--- config.mk ---
export PLATFORM = asap7
export DESIGN_NAME = serial_cmd_receiver
export DESIGN_NICKNAME = d
export VERILOG_FILES = /design/src/rtl/serial_cmd_receiver.sv
export SDC_FILE = /design/constraint.sdc
export NUM_CORES = 1
export LEC_CHECK = 0
export BUFFER_PORTS_ARGS = -buffer_cell BUFx4_ASAP7_75t_R
export CELL_PAD_IN_SITES_DETAIL_PLACEMENT = 0
export CELL_PAD_IN_SITES_GLOBAL_PLACEMENT = 1
export CORE_MARGIN = 2.5
export CORE_UTILIZATION = 40
export CORNER = BC
export CTS_BUF_LIST = BUFx4_ASAP7_75t_R BUFx8_ASAP7_75t_R BUFx16f_ASAP7_75t_R
export CTS_CLUSTER_SIZE = 20
export DETAILED_ROUTE_END_ITERATION = 16
export GPL_TIMING_DRIVEN = 1
export HOLD_SLACK_MARGIN = 8.0
export PLACE_DENSITY_LB_ADDON = 0.2
export REMOVE_ABC_BUFFERS = 1
export SETUP_SLACK_MARGIN = 10.0
export SLEW_MARGIN = 40
export SYNTH_ARGS = -nofsm -noshare
export SYNTH_HDL_FRONTEND = slang
export SYNTH_SLANG_ARGS = --single-unit
--- constraint.sdc ---
# times in ps, capacitances in fF
create_clock -name sys_clk -period 570 [get_ports sys_clk]
set_clock_uncertainty 20 [all_clocks]
set_input_delay 114 -clock sys_clk [delete_from_list [all_inputs] [get_ports sys_clk]]
set_output_delay 114 -clock sys_clk [all_outputs]
set_load 1 [all_outputs]
--- src/rtl/serial_cmd_receiver.sv ---
// Deserializes the framed command bit stream, checks even parity and delivers words to the arbiter.
// A per-frame inactivity watchdog drives the arbiter's active-low timeout input.
module serial_cmd_receiver #(
    parameter int CACHE_WIDTH    = 16,
    parameter int TIMEOUT_CYCLES = 1000
) (
    input  logic                   sys_clk,
    input  logic                   porb,
    input  logic                   csb,
    input  logic                   bit_stb,
    input  logic                   sdi,
    output logic [CACHE_WIDTH-1:0] rx_data,
    output logic                   valid,
    output logic                   timeoutb,
    output logic                   parity_err,
    output logic                   frame_err,
    output logic                   busy
);

    // state    | meaning
    // IDLE     | waiting for csb low
    // SHIFT    | collecting data bits, MSB first
    // PARITY   | waiting for the parity bit
    // WAIT_END | word done, ignoring strobes until csb rises
    // TIMEOUT  | strobe inactivity expired, timeoutb held low until csb rises
    typedef enum logic [2:0] {
        IDLE,
        SHIFT,
        PARITY,
        WAIT_END,
        TIMEOUT
    } state_t;

    localparam int BW = $clog2(CACHE_WIDTH + 1);
    localparam int TW = $clog2(TIMEOUT_CYCLES);
    localparam logic [BW-1:0] BIT_LAST = BW'(CACHE_WIDTH - 1);
    localparam logic [TW-1:0] TMO_LAST = TW'(TIMEOUT_CYCLES - 1);

    state_t                 state;
    logic [CACHE_WIDTH-1:0] shreg;
    logic [BW-1:0]          bit_cnt;
    logic [TW-1:0]          tmo_cnt;

    always_ff @(posedge sys_clk or negedge porb) begin
        if (!porb) begin
            state      <= IDLE;
            shreg      <= '0;
            bit_cnt    <= '0;
            tmo_cnt    <= '0;
            rx_data    <= '0;
            valid      <= 1'b0;
            timeoutb   <= 1'b1;
            parity_err <= 1'b0;
            frame_err  <= 1'b0;
            busy       <= 1'b0;
        end else begin
            valid      <= 1'b0;
            parity_err <= 1'b0;
            frame_err  <= 1'b0;
            case (state)
                IDLE: begin
                    if (!csb) begin
                        state   <= SHIFT;
                        busy    <= 1'b1;
                        bit_cnt <= '0;
                        shreg   <= '0;
                        tmo_cnt <= '0;
                    end
                end
                SHIFT: begin
                    // csb has priority over a coincident strobe
                    if (csb) begin
                        state     <= IDLE;
                        busy      <= 1'b0;
                        frame_err <= 1'b1;
                    end else if (bit_stb) begin
                        shreg   <= {shreg[CACHE_WIDTH-2:0], sdi};
                        bit_cnt <= bit_cnt + BW'(1);
                        tmo_cnt <= '0;
                        if (bit_cnt == BIT_LAST) begin
                            state <= PARITY;
                        end
                    end else if (tmo_cnt == TMO_LAST) begin
                        state    <= TIMEOUT;
                        timeoutb <= 1'b0;
                    end else begin
                        tmo_cnt <= tmo_cnt + TW'(1);
                    end
                end
                PARITY: begin
                    if (csb) begin
                        state     <= IDLE;
                        busy      <= 1'b0;
                        frame_err <= 1'b1;
                    end else if (bit_stb) begin
                        state   <= WAIT_END;
                        tmo_cnt <= '0;
                        if (^{shreg, sdi}) begin
                            parity_err <= 1'b1;
                        end else begin
                            rx_data <= shreg;
                            valid   <= 1'b1;
                        end
                    end else if (tmo_cnt == TMO_LAST) begin
                        state    <= TIMEOUT;
                        timeoutb <= 1'b0;
                    end else begin
                        tmo_cnt <= tmo_cnt + TW'(1);
                    end
                end
                WAIT_END: begin
                    if (csb) begin
                        state <= IDLE;
                        busy  <= 1'b0;
                    end
                end
                TIMEOUT: begin
                    if (csb) begin
                        state    <= IDLE;
                        busy     <= 1'b0;
                        timeoutb <= 1'b1;
                    end
                end
                default: begin
                    state    <= IDLE;
                    busy     <= 1'b0;
                    timeoutb <= 1'b1;
                end
            endcase
        end
    end

endmodule

==> results by stage, run 1 <==
Outcome:
- The flow ran to the end, and the final reports show no timing, DRC or antenna violations.

Cells and area:
- After the flow finishes, the layout carries non-filler instances totaling 420.
- The fraction of layout instances using a drive strength above 1 is 20.7%.
- At the end of the flow, the number of nets in the layout was 352.
- The layout-stage area growth over the synthesis result is 17.3%.
- The number of filler cells placed in the layout is 535.
- In the final layout, flip-flops and latches occupy 20.8 um^2.
- In the final layout, the multi-input gates occupy about 18 um^2.
- The final standard cell area without fillers is 48.6 um^2.
- The repair_antennas step left the layout with diodes totalling 0.

Power and ir drop:
- Internal power comes to 0.290 mW.
- The combinational fraction of design power is approximately two fifths.
- Dividing total power by cell area gives a power density of 9670 mW/mm^2.
- The proportion of power drawn by flip-flops and latches is 41.6%.
- In this run switching power makes up between 30% and 40% of total power.
- The design draws between 0.4 and 0.5 mW.
- The worst supply voltage drop on vdd is between 2 and 3 mV.
- The leakage power is 22.0 nW.
- Summed over all nets, the switching power comes to 0.180 mW.
- The clock network burns 16.7% of the power.

Route:
- The length of routed wiring on M2 is 300 um.
- The pre-antenna-repair detailed-routing pass consisted of 3 iterations.
- The average routed wire per standard cell is 1.71 um.
- The post-detailed-route DRC marker count is 0.
- After detailed routing, the M4 layer carries 54 um of wire.
- In the routed layout, each cell is associated on average with a via count of 6.18.
- The detailed router's first-iteration violation count is 66.
- The count of antenna-violating nets left after detailed routing is 0.
- The routed layout has 2596 vias.
- The length of routed M3 wiring is between 300 and 400 um.
- The final wirelength is 718 um.

Worst hold path:
- The worst hold path belongs to the class flip-flop to flip-flop.
- Along the worst hold path, the cell count comes to 1.

STA:
- Measured against its own limit, the worst slew margin works out to a little under half.
- The count of final hold-check violations is 0.
- The number of endpoints failing setup at the final stage is 0.
- The number of pins exceeding their max-slew limit in the final report was 0.
- The worst hold slack is 19.2 ps.
- Of the available clock period, the critical path in the final layout requires 55.3%.
- The setup TNS is 0 ps.
- The shortest period the worst path allows is between 300 and 400 ps.
- For the pin with the worst max-slew slack, the measured transition is 171 ps.
- For this run, the top clock speed supported by timing is 3.17 GHz.
- Setup repair after global routing left no endpoint under its margin.

Placed design:
- The HPWL after detailed placement is 539 um.
- The congestion estimate from routability-driven global placement came to 0.538.
- The number of instances in the placed design is 411.
- The total placed instance area is 47.6 um^2.
- The count of port buffers added during placement is 25.

Synthesis:
- The count of state elements after synthesis is 55.
- In the synthesized netlist, the number of instances is 270.
- The number of distinct standard cells referenced by the synthesized netlist is 33.
- The count of yosys warnings during synthesis is 1.
- In this run the mean area of a mapped cell was ~0.15 um^2.
- The portion of the post-synthesis area used by sequential elements is 50.3%.
- The mapped netlist covers 41.5 um^2.

Clock network:
- The clock tree synthesis step divided the H-tree into 2 levels.
- The TritonCTS sink count is 55.
- The master cell of the clock root buffer is BUFx4_ASAP7_75t_R.
- The maximum number of buffers from clock root to sink is 2.
- In this run, post-CTS repair resized a total of 0 instances.
- The quantity of hold-fixing buffers added after cts is 0.
- The clock latency on the worst-skew pair is 45 ps.
- The TritonCTS clock tree is done.
- The CTS buffer count is 5.
- Clock-pin slew was measured on the worst setup and hold paths at 23 ps.
- The number of buffers inserted to repair setup after CTS is 0.

Global routing:
- The first global-routing pass estimated 1170 um of wire.
- The total routing resource utilization after global routing is 3.81%.
- Entering global routing, the biggest net connects 56 pins.
- Global routing finished with a remaining overflow of 0.
- The via count of the first global-routing pass was 2396.

Die:
- The effective utilization at floorplan is 42.2%.
- In this run the core area contains 36 standard-cell rows.
- The placeable core region is 98.2 um^2.
- Measured along the y axis, the die boundary spans about 15 um.
- The chip width is 15.2 um.
- The overall die area is between 200 and 250 um^2.
- During I/O placement, the number of pins put on the boundary was 26.

Critical path:
- The kind of end point of the critical path is a flip-flop.
- Of all nets on the critical path, the largest fanout is 22.
- The worst endpoint required time is slightly below 600 ps.
- Data on the critical path arrives at its endpoint at 329 ps.
- The kind of start point of the critical path is a flip-flop.
- The worst reg2reg path depth is 6.
- The critical path is of the flip-flop to flip-flop type.

Flow run:
- Across the run, the number of max-cap violations was 0.
==> registers in the layout, indices dropped and copies added (netlist names) <==
signal	count
bit_cnt	5
busy	1
frame_err	1
parity_err	1
rx_data	16
shreg	16
state	3
timeoutb	1
tmo_cnt	10
valid	1
==> synthesized netlist by cell type <==
cell type | count | area share [%]
XOR2x1_ASAP7_75t_R | 1 | 0.42
AO22x1_ASAP7_75t_R | 3 | 0.95
DFFASRHQNx1_ASAP7_75t_R | 55 | 50
AND2x2_ASAP7_75t_R | 7 | 1.5
XNOR2x1_ASAP7_75t_R | 4 | 1.7
OR5x1_ASAP7_75t_R | 2 | 0.56
NAND2x1_ASAP7_75t_R | 6 | 1.3
BUFx2_ASAP7_75t_R | 7 | 1.2
TIEHIx1_ASAP7_75t_R | 1 | 0.11
NOR2x2_ASAP7_75t_R | 1 | 0.35
BUFx3_ASAP7_75t_R | 2 | 0.42
NAND2x2_ASAP7_75t_R | 1 | 0.35
AOI21x1_ASAP7_75t_R | 17 | 4.8
XOR2x2_ASAP7_75t_R | 3 | 1.2
OA21x2_ASAP7_75t_R | 10 | 2.5
AND3x1_ASAP7_75t_R | 21 | 4.4
AOI221x1_ASAP7_75t_R | 1 | 0.49
OA211x2_ASAP7_75t_R | 1 | 0.28
OAI21x1_ASAP7_75t_R | 7 | 2.0
OR2x2_ASAP7_75t_R | 4 | 0.84
AND4x1_ASAP7_75t_R | 2 | 0.49
XNOR2x2_ASAP7_75t_R | 9 | 3.5
AO21x1_ASAP7_75t_R | 20 | 4.2
AND5x1_ASAP7_75t_R | 2 | 0.56
OA22x2_ASAP7_75t_R | 1 | 0.35
BUFx6f_ASAP7_75t_R | 1 | 0.35
AO22x2_ASAP7_75t_R | 1 | 0.35
OAI22x1_ASAP7_75t_R | 16 | 5.6
INVx1_ASAP7_75t_R | 45 | 4.7
OR3x1_ASAP7_75t_R | 8 | 1.7
AO32x1_ASAP7_75t_R | 1 | 0.28
OR4x1_ASAP7_75t_R | 5 | 1.2
NOR2x1_ASAP7_75t_R | 5 | 1.1
==> logic make-up (layout without fill, tap and decap cells) <==
family	Yosys count	count (layout)	share of synthesized area, %
AOI/OAI and AO/OA	78	78	21.8
and+or+nand+nor	64	64	14.3
DFF	55	55	50.3
buffers and inverters	55	79	6.75
xor gates and xnor gates	17	17	6.75
other	1	55	0.106
==> metal layers <==
layer | vias to the layer above | part of all wire [%] | global-route usage, %
M3 | 106 | 49 | 7.57
M4 | 17 | 7.5 | 1.30
M2 | 1469 | 42 | 8.75
M5 | 0 | 1.7 | 0.819
M6 | 0 | 0 | 0
M1 | 1004 | - | -
M7 | - | 0 | 0
==> cells in the final DEF, fill, tap and decap left out, drive strengths merged <==
cell type  synthesis  layout
AND2               7       7
AND3              21      21
AND4               2       2
AND5               2       2
AO21              20      20
AO22               4       4
AO32               1       1
AOI21             17      17
AOI221             1       1
BUF               10      32
DFFASRHQN         55      55
INV               45      47
NAND2              7       7
NOR2               6       6
OA21              10      10
OA211              1       1
OA22               1       1
OAI21              7       7
OAI22             16      16
OR2                4       4
OR3                8       8
OR4                5       5
OR5                2       2
TIEHI              1      55
XNOR2             13      13
XOR2               4       4
==> worst max-delay path, cell delays in order, from the launching register on <==
cell,delay [ps]
DFFASRHQNx1_ASAP7_75t_R,61
INVx1_ASAP7_75t_R,29
OR3x1_ASAP7_75t_R,21
OR3x1_ASAP7_75t_R,80
OA211x2_ASAP7_75t_R,43
AND5x1_ASAP7_75t_R,29
AO22x1_ASAP7_75t_R,17
==> metrics by stage <==
step | setup slack, ps | utilization (%)
CTS | 257 | 49.4
global placement | 214 | 48.5
detailed placement | 211 | 48.5
floorplan | 243 | -
global route | 249 | 49.6
finish | 255 | 49.6
==> power groups by stage <==
stage / registers [mW] / clock network (mW) / logic, mW
2_1_floorplan: 0.195 / 0 / 0.142
3_3_place_gp: 0.200 / 0 / 0.197
3_5_place_dp: 0.199 / 0 / 0.198
4_1_cts: 0.196 / 0.0806 / 0.197
5_1_grt: 0.198 / 0.0842 / 0.209
6_report: 0.196 / 0.0786 / 0.196
==> final cells by class <==
cell class,instances,area share (%)
Timing Repair Buffer,26,5.55
Sequential cell,55,42.9
Clock inverter,2,0.360
Tap cell,72,4.32
Clock buffer,6,1.41
Tie cell,55,4.95
Inverter,45,4.05
Multi-Input combinational cell,159,36.5
==> final timing paths <==
check | start | endpoint | slack (ps)
min in group asynchronous | porb | bit_cnt[1] | 52
max in group asynchronous | porb | timeoutb | 406
min reg2reg | rx_data[7] | rx_data[7] | 19
max reg2reg | state[2] | state[2] | 255
max | state[2] | state[2] | 255
min | rx_data[7] | rx_data[7] | 19
(Power assumes the default switching activity.)
==> inputs of run 2 (changes only) <==
==> constraint.sdc (replaced) <==
# times in ps, capacitances in fF
create_clock -name sys_clk -period 294 [get_ports sys_clk]
set_clock_uncertainty 20 [all_clocks]
set_input_delay 58.8 -clock sys_clk [delete_from_list [all_inputs] [get_ports sys_clk]]
set_output_delay 58.8 -clock sys_clk [all_outputs]
set_load 1 [all_outputs]
==> run 2 against run 1 <==
Net effect:
- die area unchanged
- cell count up 2.4%
- clock-buffer cell count down 1
- power up 95%
- sequential share of layout area down 0.95 points
- routed wire length down 3.1%
- combinational power up 100%
- sequential cell count unchanged
- worst hold slack worse by 7.7 ps
- non-clock buffer count up 10
- clock power up 84%
- critical path type unchanged
- highest routed layer unchanged
==> results by stage, run 2 (synthesized netlist as in run 1, its figures left out) <==
Outcome:
- The run finished with clean final reports.

Cells and area:
- Compared with the post-synthesis result, the final layout area differs by 20.0%.
- For this run, the post-layout net count is 362.
- The number of antenna diodes in the final layout is 0.
- After filler insertion, the fill cell instance count of the layout stands at between 500 and 600.
- In the final layout, the registers with the most flip-flops are rx_data x16, shreg x16, tmo_cnt x10.
- The fraction of layout instances using a drive strength above 1 is between 20 and 25%.
- Summing all non-filler instances in the final layout gives an area of between 40 and 50 um^2.
- The fraction of the core area covered by cells at the end of the flow is 50.7%.
- The library cells used most frequently in the layout, excluding fill and tap cells, are DFFASRHQNx1_ASAP7_75t_R (55), TIEHIx1_ASAP7_75t_R (55), INVx1_ASAP7_75t_R (45).

Worst hold path:
- The startpoint identified for the worst hold timing path is sdi.
- The tightest min-delay check is of the input port to flip-flop type.

Critical path:
- Measured in cells, the most critical reg-to-reg path has a length of 8.
- In this run the critical register-to-register path is launched from tmo_cnt[6].
- Of all nets on the critical path, the largest fanout is 6.
- The worst setup path is launched from a flip-flop.
- The reg-to-reg setup timing slack is ~33 ps.
- The terminus of the critical flop-to-flop path is tmo_cnt[2].
- Data on the critical path arrives at its endpoint at roughly 280 ps.
- The category of the most critical setup path is flip-flop to flip-flop.
- The end of the critical path is tmo_cnt[2].
- STA classifies the critical path endpoint as a flip-flop.
- The source of the critical timing path is tmo_cnt[6].
- Data on the critical path is required at its endpoint by 318 ps.

Clock network:
- The maximum number of buffers from clock root to sink is 2.
- The tree is rooted in a BUFx4_ASAP7_75t_R.
- After clock tree synthesis, the setup repair step added 0 buffers.
- Buffers inserted during clock tree synthesis total 5.
- The clock slew at the register clock pins of the worst setup and hold paths is 23 ps.
- The clock latency on the worst-skew pair is 45 ps.
- CTS built an H-tree with a depth of 2.
- The clock drives 55 sinks.
- The total of cells resized after clock tree synthesis is 0.
- TritonCTS built the clock tree.

Power and ir drop:
- The post-route total power is 0.917 mW.
- The internal portion of the total power is around 0.56 mW.
- The proportion of power drawn by flip-flops and latches is roughly two fifths.
- The worst-case IR drop observed on VDD is just under 6 mV.
- The switching power is 0.357 mW.
- For this design the static power due to leakage is 23.3 nW.
- The net switching fraction of the power is 38.9%.
- The combinational fraction of design power is 43.4%.
- The share of total power dissipated in the clock network is between 15 and 20%.
- Power spread over the standard cell area amounts to 18400 mW/mm^2.

Placed design:
- The last weighted congestion value of the routability-driven placer is ~0.52.
- Summing all placed instances gives a cell area of 48.7 um^2.
- After legalization and detailed placement, the total HPWL measured between 500 and 600 um.
- Port buffering added 25 buffers.

STA:
- The fraction of the cycle the final worst path needs is 88.9%.
- Setup repair after global routing left no endpoint under its margin.
- After layout, the minimum clock period comes to 261 ps.
- The number of pins exceeding their max-slew limit in the final report is 0.
- For this run, the top clock speed supported by timing is 3.83 GHz.
- The count of final hold-check violations came to 0.
- The actual slew at the worst max-slew pin is 115 ps.
- The worst pin sits at a relative slew slack of roughly 64%.
- Summed over all failing endpoints, the final setup total negative slack is 0 ps.
- The number of endpoints failing setup at the final stage is 0.

Route:
- In this run the remaining antenna-violating nets after routing total 0.
- Summing over every cut layer, the via total after detailed routing is 2662.
- Before antenna repair, the detailed router went through 3 iterations.
- The detailed router's first-iteration violation count is 53.
- The average routed wire per standard cell is 1.62 um.
- For this block, the routed nets add up to 696 um of wire.
- The post-detailed-route DRC marker count is 0.
- The average via count per standard cell is 6.19.

Global routing:
- The remaining global-route overflow is 0.
- The most crowded layer after global routing is M2.
- Across every metal layer, demand over resource in global routing totals 3.78%.
- The global routing M4 resource utilization is 1.28%.
- The routing usage on M2 is 9.12%.
- Entering global routing, the biggest net connects between 50 and 60 pins.
- The first global-routing pass estimated approximately 1200 um of wire.
- The via count of the first global-routing pass is about 2400.
- The M3 usage in global routing is 7.10%.

Die:
- Pin placement for this block handled 26 I/O pins.
- In this run the standard cell core region covers 98.2 um^2.
- The effective utilization at floorplan is 42.2%.
- The die covers 230 um^2.
- Measured along the x axis, the die boundary spans 15.2 um.
- The floorplan has 36 rows.
- The height of the die is 15.2 um.

Flow run:
- The reported max-cap violation count is 0.
-- run 2: changes by cell type in the layout (fill, tap and decap cells not counted) --
cell                      before  now
CKINVDCx5p33_ASAP7_75t_R       0    1
BUFx6f_ASAP7_75t_R             1    3
BUFx3_ASAP7_75t_R              0    7
BUFx8_ASAP7_75t_R              1    0
BUFx2_ASAP7_75t_R              0    1
INVx5_ASAP7_75t_R              1    0
INVx4_ASAP7_75t_R              0    1
-- run 2: layout make-up --
type,instances,area (um^2),share of cell area [%]
timing repair buffer,36,3.67,7.39
clock inverter,3,0.481,0.967
inverter,45,1.97,3.96
clock buffer,5,0.510,1.03
tie,55,2.41,4.84
multi-input combinational,159,17.8,35.7
tap,72,2.10,4.22
sequential,55,20.8,41.9
-- run 2: worst min path at each step --
stage | endpoint | slack [ps] | depth (start not counted)
after floorplan | timeoutb | 13 | 0
after global placement | rx_data[4] | 19 | 1
after detailed placement | rx_data[8] | 20 | 1
after CTS | bit_cnt[2] | 9 | 1
after global routing | shreg[0] | 10 | 2
final | shreg[0] | 11 | 2
-- run 2: per-stage QoR --
stage	hold slack, ps	cells	setup WS (ps)
2_1_floorplan	13.0	314	5.91
5_1_grt	9.58	430	24.2
6_report	11.4	430	32.7
4_1_cts	9.00	429	32.6
3_3_place_gp	19.5	421	22.6
3_5_place_dp	19.6	421	20.9
-- run 2: power by group through the flow --
stage,Clock (mW),Combinational [mW],Sequential (mW)
2_1_floorplan,0,0.276,0.377
3_3_place_gp,0,0.401,0.381
3_5_place_dp,0,0.403,0.381
4_1_cts,0.149,0.404,0.374
5_1_grt,0.157,0.422,0.379
6_report,0.145,0.398,0.374
-- run 2: repair_timing --
action / CTS / global route
endpoints found under the hold margin: 0 / 5
endpoints found under the setup margin: 0 / 0
hold buffers: 0 / 1
-- run 2: critical path: stages (launching register included) --
cell,delay (ps)
DFFASRHQNx1_ASAP7_75t_R,56
OR4x1_ASAP7_75t_R,37
OR5x1_ASAP7_75t_R,37
OR2x2_ASAP7_75t_R,20
OAI21x1_ASAP7_75t_R,23
BUFx3_ASAP7_75t_R,23
OR4x1_ASAP7_75t_R,16
OAI21x1_ASAP7_75t_R,8
AO22x2_ASAP7_75t_R,19
-- run 2: per-layer routing --
metal,up-vias,wire length (um)
M7,-,0
M6,0,0
M1,1023,-
M5,0,16
M4,15,47
M2,1517,297
M3,107,335
==> inputs of run 3 (changes only) <==
==> constraint.sdc (replaced) <==
# times in ps, capacitances in fF
create_clock -name sys_clk -period 294 [get_ports sys_clk]
set_clock_uncertainty 20 [all_clocks]
set_input_delay 0 -clock sys_clk [delete_from_list [all_inputs] [get_ports sys_clk]]
set_output_delay 0 -clock sys_clk [all_outputs]
set_load 1 [all_outputs]
==> run 3 against run 2 <==
Net effect:
- power down 0.45%
- highest routed layer unchanged
- sequential share of layout area shrank 1.1 points
- fmax shrank 3.5%
- critical endpoint is now tmo_cnt[5]
- sequential power about the same
- largest cell class unchanged
- critical path type unchanged
- clock power down 11%
- design area rose by 2.6%
- global-route usage increased by 0.11 points
- register-to-register slack got worse by 9.5 ps
- sequential cell count stayed put
==> results by stage, run 3 (synthesized netlist as in run 1, its figures left out) <==
Cells and area:
- For this run, the post-layout net count is 382.
- The fraction of layout instances using a drive strength above 1 is a little over a quarter.
- Counting the fill cells in the layout gives 544.
- The finished layout holds ~450 standard cells, fillers aside.
- Compared with the post-synthesis result, the final layout area differs by 23.1%.
- The repair_antennas step left the layout with diodes totalling 0.
- The largest registers in the layout are rx_data x16, shreg x16, tmo_cnt x10.
- The fraction of the core area covered by cells at the end of the flow is 52.0%.
- The library cells used most frequently in the layout, excluding fill and tap cells, are DFFASRHQNx1_ASAP7_75t_R (55), TIEHIx1_ASAP7_75t_R (55), INVx1_ASAP7_75t_R (45).

Route:
- After detailed routing, the number of remaining DRC violations is 0.
- Dividing the detail-routed via count by the number of cells gives 6.00.
- The count of antenna-violating nets left after detailed routing is 0.
- The number of search-and-repair iterations in the first detailed-routing pass is 2.
- The total via count in the routed design is 2688.
- The final wirelength is 718 um.
- The detailed router's first-iteration violation count is 54.
- The average routed wire per standard cell is approximately 1.6 um.

Clock network:
- The CTS buffer count is 5.
- The TritonCTS clock tree is done.
- Counting along the longest clock path gives a buffer depth of 2.
- In this run the post-CTS setup repair buffer count came out at 0.
- The H-tree depth is 2.
- The cell sitting at the root of the clock tree is a BUFx4_ASAP7_75t_R.
- Clock latency on the worst-skew pair, taken at its later pin, is 44 ps.
- The TritonCTS sink count is 55.
- Clock-pin slew was measured on the worst setup and hold paths at 23 ps.

STA:
- Setup violations remaining at the end of the flow were counted as 0.
- The worst path uses between 90% and 100% of the clock period.
- The count of final hold-check violations is 0.
- The worst slew margin relative to its limit is 75.7%.
- The shortest period the worst path allows is 271 ps.
- The number of pins exceeding their max-slew limit in the final report is 0.
- The achievable frequency is 3.69 GHz.
- Setup repair after global routing left no endpoint under its margin.
- The tightest hold path in the finished design has a slack of roughly 13 ps.
- The actual slew at the worst max-slew pin is 77.8 ps.
- Summed over all failing endpoints, the final setup total negative slack is 0 ps.

Critical path:
- The kind of start point of the critical path is a flip-flop.
- Data on the critical path arrives at its endpoint at 292 ps.
- The kind of end point of the critical path is a flip-flop.
- The setup path with the least slack is of type flip-flop to flip-flop.
- In this run the worst path has a maximum fanout of 11.
- The worst endpoint required time is approximately 320 ps.

Worst hold path:
- The classification of the worst-slack hold path is input port to async pin.

Global routing:
- The first-pass GRT wire length is 1210 um.
- Entering global routing, the biggest net connects 56 pins.
- The total routing resource utilization after global routing is 3.89%.
- The via count of the first global-routing pass is 2535.
- After global routing the overflow that remains totals 0.

Power and ir drop:
- The leakage power is 24.1 nW.
- The worst-case IR drop observed on VDD is approximately 4.6 mV.
- For this design the ratio of total power to cell area is 17900 mW/mm^2.

Die:
- The chip width is approximately 15 um.
- The effective utilization at floorplan is 42.2%.
- The die is 15.2 um tall.
- The number of rows created at floorplan is 36.
- The I/O pin total is 26.
- The overall die area is 230 um^2.
- After floorplanning, the core was sized to cover 98.2 um^2.

Flow run:
- The reported max-cap violation count is 0.

Outcome:
- The run finished with clean final reports.

Placed design:
- The last weighted congestion value of the routability-driven placer is a little over 0.5.
- In this run the tool buffered the top-level ports with 25 buffer cells.
- The HPWL after detailed placement is about 510 um.
- The number of instances in the placed design is 419.
run 3: stage by stage:
| step | worst slack (ps) | instance area, um^2 | power [mW] |
|---|---|---|---|
| floorplan | 5.91 | 43.0 | 0.653 |
| global placement | 31.0 | 48.4 | 0.785 |
| detailed placement | 26.6 | 48.4 | 0.788 |
| CTS | 23.1 | 50.3 | 0.923 |
| global route | 14.1 | 51.0 | 0.956 |
| finish | 23.2 | 51.0 | 0.913 |
run 3: critical path: stages, from the launching register on:
cell	delay, ps
DFFASRHQNx1_ASAP7_75t_R	55
OR4x1_ASAP7_75t_R	36
OR5x1_ASAP7_75t_R	37
OR2x2_ASAP7_75t_R	20
OAI21x1_ASAP7_75t_R	30
NOR2x2_ASAP7_75t_R	26
AND5x1_ASAP7_75t_R	26
AO21x1_ASAP7_75t_R	15
run 3: layer usage:
metal / GRT usage, % / routed length [um]
M7: 0 / 0
M3: 7.84 / 364
M5: 0.784 / 11
M6: 0 / 0
M4: 1.22 / 42
M2: 8.96 / 300
run 3: layout make-up:
class                      count  area [um^2]  area share (%)
clock buffer                   5        0.510            1.00
clock inverter                 1       0.0875           0.171
inverter                      45         1.97            3.86
multi-input combinational    159         17.8            34.8
sequential                    55         20.8            40.8
tap                           72         2.10            4.11
tie                           55         2.41            4.71
timing repair buffer          56         5.37            10.5
run 3: what timing repair did:
action	4_1_cts	5_1_grt
setup endpoints to repair	0	0
hold buffers	18	3
endpoints found under the hold margin	87	17
resized for setup	0	0
run 3: final timing paths:
| kind | from | end | slack, ps | depth (start not counted) |
|---|---|---|---|---|
| max in group asynchronous | porb | shreg[1] | 164 | 9 |
| worst min register to register | rx_data[3] | rx_data[3] | 19 | 1 |
| min in group sys_clk | bit_stb | timeoutb | 15 | 6 |
| worst max-delay path | tmo_cnt[6] | tmo_cnt[5] | 23 | 7 |
| worst max register to register | tmo_cnt[6] | tmo_cnt[5] | 23 | 7 |
| worst min-delay path | porb | bit_cnt[3] | 13 | 7 |
run 3: where the power goes:
group / internal [mW] / total, mW / switching (mW)
combinational: 0.213 / 0.411 / 0.198
sequential: 0.309 / 0.374 / 0.0644
clock: 0.0436 / 0.129 / 0.0849
